$ cat src/rtl/alu_wb_stage.sv
// ALU write-back stage: 2-entry skid FIFO between execute and the register file,
// plus the architectural status register and a saturating overflow counter.
module alu_wb_stage (
   input  logic        clk,
   input  logic        reset_n,
   input  logic        in_valid,
   output logic        in_ready,
   input  logic [63:0] in_result,
   input  logic [31:0] in_overf,
   input  logic [3:0]  in_flags,
   input  logic [4:0]  in_dest,
   input  logic        in_wen,
   output logic        wb_valid,
   input  logic        wb_ready,
   output logic [63:0] wb_data,
   output logic [4:0]  wb_addr,
   input  logic        flag_clr,
   output logic [7:0]  status,
   output logic [15:0] ovf_count
);

   // Flag bit positions inside the 4-bit ALU flag vector.
   localparam int unsigned FLAG_ZERO = 0;
   localparam int unsigned FLAG_CMP  = 1;
   localparam int unsigned FLAG_PAR  = 2;
   localparam int unsigned FLAG_OVF  = 3;
   localparam int unsigned DEPTH     = 2;

   typedef struct packed {
      logic [63:0] result;
      logic [31:0] overf;
      logic [3:0]  flags;
      logic [4:0]  dest;
      logic        wen;
   } entry_t;

   typedef enum logic [1:0] {
      OCC_EMPTY = 2'd0,
      OCC_ONE   = 2'd1,
      OCC_FULL  = 2'd2
   } occ_e;

   occ_e        occ_q;
   logic        in_ready_q;
   logic        wr_ptr_q;
   logic        rd_ptr_q;
   entry_t      in_entry;
   entry_t      slot_vec [DEPTH];
   entry_t      head;
   logic        has_head;
   logic        push;
   logic        pop;
   logic        head_ovf;
   logic [3:0]  stat_lo_q;
   logic [3:0]  stat_lo_d;
   logic        sticky_q;
   logic [15:0] ovf_cnt_q;
   logic [15:0] ovf_cnt_inc;

   assign in_entry = '{
      result: in_result,
      overf:  in_overf,
      flags:  in_flags,
      dest:   in_dest,
      wen:    in_wen
   };

   always_comb begin
      head     = slot_vec[rd_ptr_q];
      has_head = (occ_q != OCC_EMPTY);
      push     = in_valid & in_ready_q;
      // Flags-only entries retire without waiting on the register file.
      pop      = has_head & (~head.wen | wb_ready);
      head_ovf = head.flags[FLAG_OVF] | (|head.overf);
   end

   // Occupancy FSM; in_ready is registered so it never depends on wb_ready.
   always_ff @(posedge clk or negedge reset_n) begin
      if (!reset_n) begin
         occ_q      <= OCC_EMPTY;
         in_ready_q <= 1'b1;
         wr_ptr_q   <= 1'b0;
         rd_ptr_q   <= 1'b0;
      end else begin
         if (push) wr_ptr_q <= ~wr_ptr_q;
         if (pop)  rd_ptr_q <= ~rd_ptr_q;
         case (occ_q)
            OCC_EMPTY: begin
               if (push) occ_q <= OCC_ONE;
            end
            OCC_ONE: begin
               if (push && !pop) begin
                  occ_q      <= OCC_FULL;
                  in_ready_q <= 1'b0;
               end else if (pop && !push) begin
                  occ_q <= OCC_EMPTY;
               end
            end
            OCC_FULL: begin
               if (pop) begin
                  occ_q      <= OCC_ONE;
                  in_ready_q <= 1'b1;
               end
            end
            default: begin
               occ_q      <= OCC_EMPTY;
               in_ready_q <= 1'b1;
            end
         endcase
      end
   end

   generate
      for (genvar gi = 0; gi < DEPTH; gi++) begin : g_slot
         entry_t slot_q;

         always_ff @(posedge clk or negedge reset_n) begin
            if (!reset_n) begin
               slot_q <= '0;
            end else if (push && (wr_ptr_q == 1'(gi))) begin
               slot_q <= in_entry;
            end
         end

         assign slot_vec[gi] = slot_q;
      end
   endgenerate

   assign stat_lo_d   = {~head.flags[FLAG_PAR], head.flags[FLAG_PAR],
                         head.flags[FLAG_CMP], head.flags[FLAG_ZERO]};
   assign ovf_cnt_inc = (&ovf_cnt_q) ? ovf_cnt_q : ovf_cnt_q + 16'd1;

   // A retiring overflow beats a simultaneous clear, leaving a count of one.
   always_ff @(posedge clk or negedge reset_n) begin
      if (!reset_n) begin
         stat_lo_q <= 4'b1000;
         sticky_q  <= 1'b0;
         ovf_cnt_q <= '0;
      end else begin
         if (pop) stat_lo_q <= stat_lo_d;
         if (pop && head_ovf) begin
            sticky_q  <= 1'b1;
            ovf_cnt_q <= flag_clr ? 16'd1 : ovf_cnt_inc;
         end else if (flag_clr) begin
            sticky_q  <= 1'b0;
            ovf_cnt_q <= '0;
         end
      end
   end

   assign in_ready  = in_ready_q;
   assign wb_valid  = has_head & head.wen;
   assign wb_data   = has_head ? head.result : '0;
   assign wb_addr   = has_head ? head.dest : '0;
   assign status    = {3'b000, sticky_q, stat_lo_q};
   assign ovf_count = ovf_cnt_q;

endmodule

$ cat config.mk
export PLATFORM = ihp-sg13g2
export DESIGN_NAME = alu_wb_stage
export DESIGN_NICKNAME = d
export VERILOG_FILES = /design/src/rtl/alu_wb_stage.sv
export SDC_FILE = /design/constraint.sdc
export NUM_CORES = 1
export LEC_CHECK = 0
export ABC_AREA = 1
export BUFFER_PORTS_ARGS = -buffer_cell sg13g2_buf_4
export CORE_ASPECT_RATIO = 1.75
export CORE_MARGIN = 20
export CORE_UTILIZATION = 60
export CTS_CLUSTER_DIAMETER = 40
export DETAILED_ROUTE_END_ITERATION = 12
export PLACE_DENSITY = 0.94
export SETUP_SLACK_MARGIN = 0.5
export SLEW_MARGIN = 20
export SYNTH_ARGS = -nofsm -noshare
export SYNTH_HDL_FRONTEND = slang
export SYNTH_SLANG_ARGS = --single-unit
$ cat constraint.sdc
create_clock -name clk -period 3.1 [get_ports clk]
set_clock_uncertainty 0.1 [all_clocks]
set_input_delay 0.31 -clock clk [delete_from_list [all_inputs] [get_ports clk]]
set_output_delay 0.31 -clock clk [all_outputs]
set_load 0.01 [all_outputs]
==> results of run 1 <==
==> metrics by stage <==
stage          power (mW)  area, um2  cells  hold WS (ps)
2_1_floorplan        8.19      19500   1233           166
3_3_place_gp         9.67      22900   1504           176
3_5_place_dp         9.86      22900   1504           179
4_1_cts              12.6      24700   1552          97.3
5_1_grt              13.2      24700   1552          89.8
6_report             12.6      24700   1552           122
==> registers in the layout, summed over array words and instances, names as in the netlist <==
signal,flops
in_ready,1
rd_ptr_q,1
occ_q,2
wr_ptr_q,1
g_slot.slot_q,212
ovf_count,16
stat_lo_q,4
sticky_q,1
==> kinds of logic after synthesis <==
kind of cell | Yosys count
flops | 238
simple gates | 337
xor+xnor | 2
compound gates | 367
buf+inv | 285
mux | 1
other cells | 1
==> per-layer routing <==
layer,wire (um),vias to the layer above
Metal5,42,-
Metal4,2110,8
Metal3,15400,320
Metal2,23700,4256
Metal1,-,4753
==> power groups by stage <==
| stage | combinational (mW) | clock, mW | sequential [mW] |
|---|---|---|---|
| 3_5_place_dp | 3.35 | 0 | 6.51 |
| 6_report | 3.40 | 2.70 | 6.49 |
| 5_1_grt | 3.78 | 2.80 | 6.58 |
| 4_1_cts | 3.42 | 2.70 | 6.49 |
| 2_1_floorplan | 1.83 | 0 | 6.36 |
| 3_3_place_gp | 3.22 | 0 | 6.46 |
==> worst paths after layout <==
path / start / to / slack [ps]
min reg2reg: g_slot[0].slot_q[15] / g_slot[0].slot_q[15] / 180
max in group asynchronous: reset_n / g_slot[1].slot_q[10] / 1780
min: in_result[6] / g_slot[0].slot_q[48] / 120
max: rd_ptr_q / wb_data[28] / 910
min in group asynchronous: reset_n / g_slot[1].slot_q[89] / 150
max reg2reg: ovf_count[1] / ovf_count[1] / 990
==> Yosys cell counts (2+ instances only) <==
cell      number
nand3_1       14
nand2_1      243
buf_1         74
nor4_1        13
and2_1         4
xnor2_1        2
inv_1        205
nand2_2       22
nor2b_1        2
nor2_1        15
buf_2          3
dfrbpq_1     238
a21oi_1       73
nor3_1         4
nand2b_1      10
nand4_1        6
o21ai_1      293
nor3_2         3
==> worst reg2reg max path, stage delays in order, from the launching register on <==
cell and delay [ps]:
dfrbpq_1 220, nand2_2 110, nor3_2 110, nand4_1 280, nor3_2 150, nand4_1 230
nor3_2 140, nand3_1 110, nand2_2 130, buf_1 230, nand2_1 120, nand2_1 50
==> area by class of cell <==
type                            instances  area, um2  area share, %
Clock inverter                          3       21.8         0.0883
Sequential cell                       238      11700           47.3
Multi-Input combinational cell        707       6070           24.6
Clock buffer                           45       1760           7.13
Inverter                              206       1120           4.55
Timing Repair Buffer                  350       4010           16.3
Tie cell                                3       21.8         0.0883
==> flow_summary.json, run 1 <==
{
  "antenna_left": 0,
  "period_minus_slack_ps": 2190,
  "crit_family": "buffers and inverters",
  "synth_flop_cell": "dfrbpq_1",
  "synthMuxAreaShare_pct": 0.0932,
  "netlist.area_leader.share_pct": 59.9,
  "ctsResizeCount": 0,
  "final_nets": 1658,
  "busiest_layer": "Metal2",
  "wl_um": 41300,
  "coreArea_mm2": 0.0318,
  "hp-class": "in -> reg",
  "synthSimpleGateAreaFrac_pct": 13.8,
  "die_x_um": 176,
  "grt_usage_pct": 11.1,
  "critPathMostFrequentCell": "buf_1",
  "drc": 0,
  "yosysSeqAreaShare_pct": 59.9,
  "drv_fanout": 0,
  "fillers": 1230,
  "required_ps": 2690,
  "grt_max_degree": 9,
  "cts_buffers": 41,
  "period_share_pct": 70.5,
  "rsz0062_at_grt": "no",
  "critPathMaxFanout": 8,
  "maxSlewHeadroom_pct": 87.0,
  "power_frac_seq_pct": 51.6,
  "critPathKind": "reg -> out",
  "drt_iter0_drc": 568,
  "intPower_mw": 9.27,
  "r2r_cells": 11,
  "synthCells": 1231,
  "switching_power_mw": 3.32,
  "postCtsSetupBuffers": 0,
  "rows": 62,
  "ys_ff_latch": 238,
  "fin_setup_tns_ps": 0,
  "syn_avg_cell_area_um2": 15.8,
  "netlist_top_cells_area": "dfrbpq_1 (60%), o21ai_1 (14%), nand2_1 (9.1%)",
  "hold_depth": 3,
  "cp-end-kind": "output pin",
  "fin_util_pct": 77.5,
  "slew_violations": 0,
  "clockBufferDepth": 3,
  "fp.dieH_um": 278,
  "gr-total-overflow": 0,
  "wire_per_inst_um": 26.6,
  "drt_first_pass_iters": 5,
  "insertion_delay_ps": 280,
  "pwr-share-clk_pct": 21.4,
  "setup_viol": 0,
  "syn_area_mm2": 0.0195,
  "finalHoldViolCount": 0,
  "htree_levels": 3,
  "drive_above_1_share_pct": 17.7,
  "tightest_slew_ps": 327,
  "path_depth": 8,
  "crit_chain": "buf_1 > buf_1 > buf_1 > buf_1 > buf_1 > o21ai_1 > a21oi_1 > buf_4",
  "viasPerCell": 6.02,
  "grt_pass1_wl_um": 63600,
  "cts.sinks": 238,
  "cts_tree": "built",
  "fin_ws_ps": 914,
  "ir_drop_mv": 6.24,
  "gp_congestion": 0.538,
  "cts-hold-fix-buffers": 0,
  "antenna_cells": 0,
  "cts_root_buffer": "buf_8",
  "die_area_mm2": 0.0490,
  "antenna_found_initial": 0,
  "initial_core_util_pct": 61.1,
  "max_freq_mhz": 458,
  "p_comb_share_pct": 27.0,
  "path_clk_slew_ps": 30,
  "powerDensity_mw_per_mm2": 511,
  "final_cell_mix": "o21ai_1 (293), nand2_1 (243), dfrbpq_1 (238)",
  "synth-compound-area-share_pct": 17.1,
  "slowest_stage": "dfrbpq_1",
  "path_buf_inv": 6,
  "p_sw_share_pct": 26.4,
  "dpl_worst_slack_ps": 1060,
  "slowest_delay_ps": 230,
  "yosys.area_share.xor_xnor_pct": 0.149,
  "cp.arrival_ps": 1780,
  "use_metal3_pct": 14.4,
  "num_vias": 9337,
  "final_common_cell": "o21ai_1",
  "port_buffers": 202,
  "ys_warn_count": 1,
  "synth_comb_area_leader": "compound AO/OA/AOI/OAI gates",
  "use_metal2_pct": 31.6,
  "area_growth_pct": 26.7,
  "grt_pass1_vias": 9097,
  "synth_area_leader_cell": "dfrbpq_1",
  "cp-start-kind": "flip-flop",
  "groute.layer.metal4.usage_pct": 0.804,
  "ys_types": 25,
  "drv_cap": 0,
  "pin_count": 206,
  "status": "finished clean",
  "tap_cells": 0,
  "hpwl_um": 32000,
  "power.leakage_nw": 667
}
Note: power is estimated with default switching activity, not from simulation.
==> run 2, diff against run 1 <==
--- a/config.mk
+++ b/config.mk
@@ -5,14 +5,14 @@
 export SDC_FILE = /design/constraint.sdc
 export NUM_CORES = 1
 export LEC_CHECK = 0
-export ABC_AREA = 1
+export ABC_AREA = 0
 export BUFFER_PORTS_ARGS = -buffer_cell sg13g2_buf_4
 export CORE_ASPECT_RATIO = 1.75
 export CORE_MARGIN = 20
-export CORE_UTILIZATION = 60
+export CORE_UTILIZATION = 50
 export CTS_CLUSTER_DIAMETER = 40
 export DETAILED_ROUTE_END_ITERATION = 12
-export PLACE_DENSITY = 0.94
+export PLACE_DENSITY = 0.85
 export SETUP_SLACK_MARGIN = 0.5
 export SLEW_MARGIN = 20
 export SYNTH_ARGS = -nofsm -noshare
==> constraint.sdc (replaced) <==
create_clock -name clk -period 1.9 [get_ports clk]
set_clock_uncertainty 0.1 [all_clocks]
set_input_delay 0.19 -clock clk [delete_from_list [all_inputs] [get_ports clk]]
set_output_delay 0.19 -clock clk [all_outputs]
set_load 0.01 [all_outputs]
==> flow_summary.json, run 2 <==
{
  "status": "finished clean",
  "period_share_pct": 79.9,
  "cts_root_buffer": "buf_8",
  "rsz0062_at_grt": "yes",
  "syn_area_mm2": 0.0194,
  "fin_setup_tns_ps": 0,
  "yosysMostFrequentCell": "dfrbpq_1",
  "max_freq_mhz": 659,
  "timing.rr.start": "g_slot[1].slot_q[23]",
  "critPathKind": "reg -> reg",
  "setup_viol": 0,
  "hp-class": "in -> async",
  "grt_max_degree": 9,
  "ys_ff_latch": 238,
  "gp_congestion": 0.534,
  "netlist_top_cells_area": "dfrbpq_1 (60%), mux2_1 (20%), a21oi_1 (3.6%)",
  "clockBufferDepth": 3,
  "path_clk_slew_ps": 30,
  "ir_drop_mv": 6.45,
  "switching_power_mw": 5.95,
  "place_area_mm2": 0.0229,
  "drv_fanout": 0,
  "power_mw": 25.1,
  "ys_types": 29,
  "power.leakage_nw": 915,
  "cp-start-kind": "flip-flop",
  "r2r_slack_ps": 380,
  "critPathMaxFanout": 8,
  "finalHoldViolCount": 0,
  "cp.arrival_ps": 1600,
  "viasPerCell": 6.39,
  "p_comb_share_pct": 34.7,
  "wl_um": 49400,
  "wire_per_inst_um": 36.1,
  "drt_iter0_drc": 622,
  "synthCells": 884,
  "regMostFlops": "g_slot.slot_q",
  "final_nets": 1468,
  "insertion_delay_ps": 300,
  "hpwl_um": 30900,
  "coreArea_mm2": 0.0381,
  "initial_core_util_pct": 50.9,
  "cp-end-kind": "flip-flop",
  "fp.dieH_um": 301,
  "drt_first_pass_iters": 4,
  "antenna_left": 0,
  "dpl_worst_slack_ps": 159,
  "synth_area_leader_cell": "dfrbpq_1",
  "final_cell_mix": "dfrbpq_1 (229), mux2_1 (217), buf_4 (151)",
  "syn_avg_cell_area_um2": 22.0,
  "crit_path_start": "g_slot[1].slot_q[23]",
  "period_minus_slack_ps": 1520,
  "drv_cap": 0,
  "port_buffers": 202,
  "ys_warn_count": 1,
  "die_area_mm2": 0.0568,
  "maxSlewHeadroom_pct": 89.2,
  "area_growth_pct": 53.4,
  "cts_buffers": 42,
  "pwr-share-clk_pct": 20.9,
  "required_ps": 1980,
  "pin_count": 206,
  "tightest_slew_ps": 271,
  "yosys-top-cells-count": "dfrbpq_1 (238), mux2_1 (217), nand2_1 (79)",
  "cts_tree": "built",
  "drive_above_1_share_pct": 34.5,
  "die_x_um": 189,
  "grt_pass1_wl_um": 70900,
  "p_sw_share_pct": 23.7,
  "rows": 68,
  "slew_violations": 0,
  "antenna_cells": 0,
  "powerDensity_mw_per_mm2": 842,
  "grt_usage_pct": 11.0,
  "gr-total-overflow": 0,
  "fin_ws_ps": 383,
  "htree_levels": 3,
  "largest_reg_flops": 212,
  "groute.layer.metal4.usage_pct": 0.158,
  "cts.sinks": 238,
  "antenna_found_initial": 0,
  "final_common_cell": "dfrbpq_1",
  "netlist.area_leader.share_pct": 60.1,
  "final_area_mm2": 0.0298,
  "drc": 0,
  "tap_cells": 0,
  "busiest_layer": "Metal2",
  "yosysSeqAreaShare_pct": 60.1,
  "num_vias": 8763,
  "power_frac_seq_pct": 44.4,
  "synth_flop_cell": "dfrbpq_1",
  "grt_pass1_vias": 8825,
  "use_metal2_pct": 32.1,
  "use_metal3_pct": 14.1,
  "intPower_mw": 19.1
}
## run 2: worst max-delay path, cell delays in order, from the launching register on
cell and delay [ps]:
dfrbpq_2 190, nor4_2 210, and4_1 190, a22oi_1 70, o21ai_1 120, buf_4 150
buf_8 90, buf_1 90, buf_8 80, or4_1 70, nand2_1 40
## run 2: power by group through the flow
| stage | clock [mW] | sequential (mW) | combinational (mW) |
|---|---|---|---|
| floorplan | 0 | 10.6 | 3.48 |
| global placement | 0 | 10.9 | 5.31 |
| detailed placement | 0 | 11.0 | 5.42 |
| CTS | 5.20 | 11.0 | 7.47 |
| global route | 5.42 | 11.3 | 9.17 |
| finish | 5.24 | 11.1 | 8.70 |
## run 2: through the flow
stage,hold WS (ps),utilization [%],cells
floorplan,162,-,886
global placement,178,60.1,1161
detailed placement,181,60.1,1162
CTS,24.8,75.4,1350
global route,12.0,78.1,1371
finish,37.0,78.1,1371
## run 2: per-layer routing
layer   part of all wire, %  routed length (um)
Metal2                   59               29100
Metal3                   36               18000
Metal4                  4.5                2250
Metal5                    0                   0
## run 2: final timing paths
| kind | depth (start not counted) | to |
|---|---|---|
| max in group asynchronous | 4 | g_slot[0].slot_q[19] |
| min | 1 | g_slot[1].slot_q[81] |
| min in group clk | 3 | in_ready |
| max | 10 | ovf_count[11] |
| min reg2reg | 2 | in_ready |
| max reg2reg | 10 | ovf_count[11] |
## run 2: what timing repair did
item / CTS / global route
hold buffers: 107 / 1
endpoints found under the hold margin: 212 / 1
resized for setup: 244 / 90
endpoints found under the setup margin: 165 / 193
pin swaps: 67 / 32
setup buffers: 23 / 20
## run 2: layout make-up
cell class	instances	area (um2)
Timing Repair Buffer	494	8090
Multi-Input combinational cell	570	7770
Clock inverter	6	41.7
Tie cell	3	21.8
Inverter	8	43.5
Clock buffer	52	2140
Fill cell	1196	8340
Sequential cell	238	11700
## run 2: cells by family (layout without fill, tap and decap cells)
group | after synthesis | count (layout) | share of synthesized area [%]
compound gates | 91 | 91 | 4.27
xor+xnor | 3 | 3 | 0.224
buf+inv | 75 | 560 | 3.08
flops | 238 | 238 | 60.1
mux | 217 | 217 | 20.3
other cells | 1 | 3 | 0.0374
simple gates | 259 | 259 | 12.0
==> run 3, diff against run 2 <==
--- a/config.mk
+++ b/config.mk
@@ -9,10 +9,10 @@
 export BUFFER_PORTS_ARGS = -buffer_cell sg13g2_buf_4
 export CORE_ASPECT_RATIO = 1.75
 export CORE_MARGIN = 20
-export CORE_UTILIZATION = 50
+export CORE_UTILIZATION = 56
 export CTS_CLUSTER_DIAMETER = 40
 export DETAILED_ROUTE_END_ITERATION = 12
-export PLACE_DENSITY = 0.85
+export PLACE_DENSITY = 0.89
 export SETUP_SLACK_MARGIN = 0.5
 export SLEW_MARGIN = 20
 export SYNTH_ARGS = -nofsm -noshare
==> constraint.sdc (replaced) <==
create_clock -name clk -period 1.6 [get_ports clk]
set_clock_uncertainty 0.1 [all_clocks]
set_input_delay 0.16 -clock clk [delete_from_list [all_inputs] [get_ports clk]]
set_output_delay 0.16 -clock clk [all_outputs]
set_load 0.01 [all_outputs]
==> flow_summary.json, run 3 (synthesis gave the netlist of run 2 again) <==
{
  "setup_viol": 1,
  "path_depth": 9,
  "fin_util_pct": 90.3,
  "finalHoldViolCount": 0,
  "final_common_cell": "dfrbpq_1",
  "final_cells": 1383,
  "port_buffers": 202,
  "viasPerCell": 7.14,
  "cts_buffers": 42,
  "intPower_mw": 23.3,
  "crit_path_start": "g_slot[1].slot_q[31]",
  "clockBufferDepth": 3,
  "drv_fanout": 0,
  "cp-end-kind": "flip-flop",
  "hold_depth": 3,
  "drt_iter0_drc": 900,
  "die_x_um": 181,
  "p_comb_share_pct": 36.9,
  "fp.dieH_um": 286,
  "dp_cells": 1167,
  "crit_chain": "nor4_2 > buf_2 > and4_1 > a22oi_1 > o21ai_1 > buf_8 > buf_16 > or4_1 > nand4_1",
  "power_frac_seq_pct": 42.8,
  "insertion_delay_ps": 300,
  "crit_family": "simple AND/OR/NAND/NOR gates",
  "tightest_slew_ps": 280,
  "period_minus_slack_ps": 1610,
  "switching_power_mw": 7.89,
  "cts_tree": "built",
  "rows": 64,
  "path_buf_inv": 3,
  "r2r_slack_ps": -10,
  "grt_pass1_wl_um": 78800,
  "largest_reg_flops": 212,
  "num_vias": 9877,
  "htree_levels": 3,
  "grt_usage_pct": 13.7,
  "p_sw_share_pct": 25.3,
  "status": "finished, violations left",
  "initial_core_util_pct": 57.2,
  "gp_congestion": 0.565,
  "wire_per_inst_um": 43.4,
  "max_freq_mhz": 620,
  "ir_drop_mv": 12.7,
  "antenna_left": 0,
  "gr-total-overflow": 0,
  "area_growth_pct": 57.7,
  "regMostFlops": "g_slot.slot_q",
  "busiest_layer": "Metal2",
  "groute.layer.metal4.usage_pct": 1.88,
  "pin_count": 206,
  "final_cell_mix": "dfrbpq_1 (227), mux2_1 (217), buf_4 (154)",
  "drive_above_1_share_pct": 37.6,
  "power.leakage_nw": 656,
  "grt_max_degree": 9,
  "timing.rr.start": "g_slot[1].slot_q[31]",
  "use_metal2_pct": 39.2,
  "use_metal3_pct": 16.8,
  "maxSlewHeadroom_pct": 88.8,
  "slowest_delay_ps": 200,
  "required_ps": 1650,
  "antenna_cells": 0,
  "final_nets": 1476,
  "path_clk_slew_ps": 30,
  "critPathMaxFanout": 8,
  "fin_hold_ws_ps": 27.5,
  "cp.arrival_ps": 1660,
  "powerDensity_mw_per_mm2": 1020,
  "critPathKind": "reg -> reg",
  "antenna_found_initial": 0,
  "drv_cap": 0,
  "hpwl_um": 31000,
  "slowest_stage": "dfrbpq_1",
  "timing.rr.end": "ovf_count[12]",
  "rsz0062_at_grt": "yes",
  "r2r_cells": 9,
  "tap_cells": 0,
  "slew_violations": 0,
  "wl_um": 60100,
  "coreArea_mm2": 0.0339,
  "violations": "negative setup slack",
  "cp-start-kind": "flip-flop",
  "drc": 0,
  "grt_pass1_vias": 9402,
  "hp-class": "in -> reg",
  "period_share_pct": 101,
  "pwr-share-clk_pct": 20.3,
  "die_area_mm2": 0.0517,
  "endpoint": "ovf_count[12]",
  "cts.sinks": 238,
  "fin_ws_ps": -12.4,
  "cts_root_buffer": "buf_8",
  "drt_first_pass_iters": 4
}
run 3: cell types whose count changed in the layout (fill, tap and decap cells not counted), sizes merged:
cell	delta
buf	+8
dlygate4sd3	+1
inv	+3
run 3: timing repair:
item / 4_1_cts / 5_1_grt
setup endpoints to repair: 279 / 219
hold buffers: 109 / 0
pin swaps: 63 / 41
hold endpoints to repair: 215 / 0
resized for setup: 282 / 150
setup buffers: 23 / 22
run 3: cell type report:
| type | instances | area (um2) |
|---|---|---|
| fill | 650 | 3300 |
| multi-input combinational | 570 | 7800 |
| timing repair buffer | 502 | 8860 |
| tie | 3 | 21.8 |
| sequential | 238 | 11700 |
| clock buffer | 53 | 2140 |
| inverter | 8 | 49.0 |
| clock inverter | 9 | 52.6 |
run 3: worst register-to-register path: stages (launching register included):
cell      delay (ps)
dfrbpq_1         200
nor4_2           140
buf_2            110
and4_1           190
a22oi_1          100
o21ai_1          170
buf_8            140
buf_16            80
or4_1            100
nand4_1          140
run 3: layer usage:
| metal | vias to the layer above | wire, um |
|---|---|---|
| Metal5 | - | 0 |
| Metal4 | 2 | 5280 |
| Metal3 | 626 | 21000 |
| Metal2 | 4968 | 33800 |
| Metal1 | 4281 | - |
run 3: worst min path at each step:
stage,to,slack [ps],start
final,ovf_count[9],30,flag_clr
after global routing,ovf_count[9],20,flag_clr
after CTS,ovf_count[9],3,flag_clr
after detailed placement,wr_ptr_q,190,wr_ptr_q
after global placement,in_ready,170,in_ready
after floorplan,g_slot[0].slot_q[0],160,reset_n
run 3: power by group through the flow:
stage          clock network (mW)  logic [mW]  registers, mW
3_3_place_gp                    0        6.42           12.9
5_1_grt                      6.49        12.0           13.5
3_5_place_dp                    0        6.59           13.0
4_1_cts                      6.18        9.46           13.0
2_1_floorplan                   0        4.21           12.6
6_report                     6.33        11.5           13.4
run 3: metrics by stage:
| stage | power [mW] | cell area [um2] | TNS, ps | worst slack, ps |
|---|---|---|---|---|
| finish | 31.2 | 30600 | -12.4 | -12.4 |
| detailed placement | 19.6 | 23100 | -64.7 | -26.7 |
| floorplan | 16.8 | 19500 | 0 | 182 |
| global route | 32.0 | 30600 | -388 | -104 |
| CTS | 28.7 | 29300 | 0 | 101 |
| global placement | 19.3 | 23100 | 0 | 14.8 |
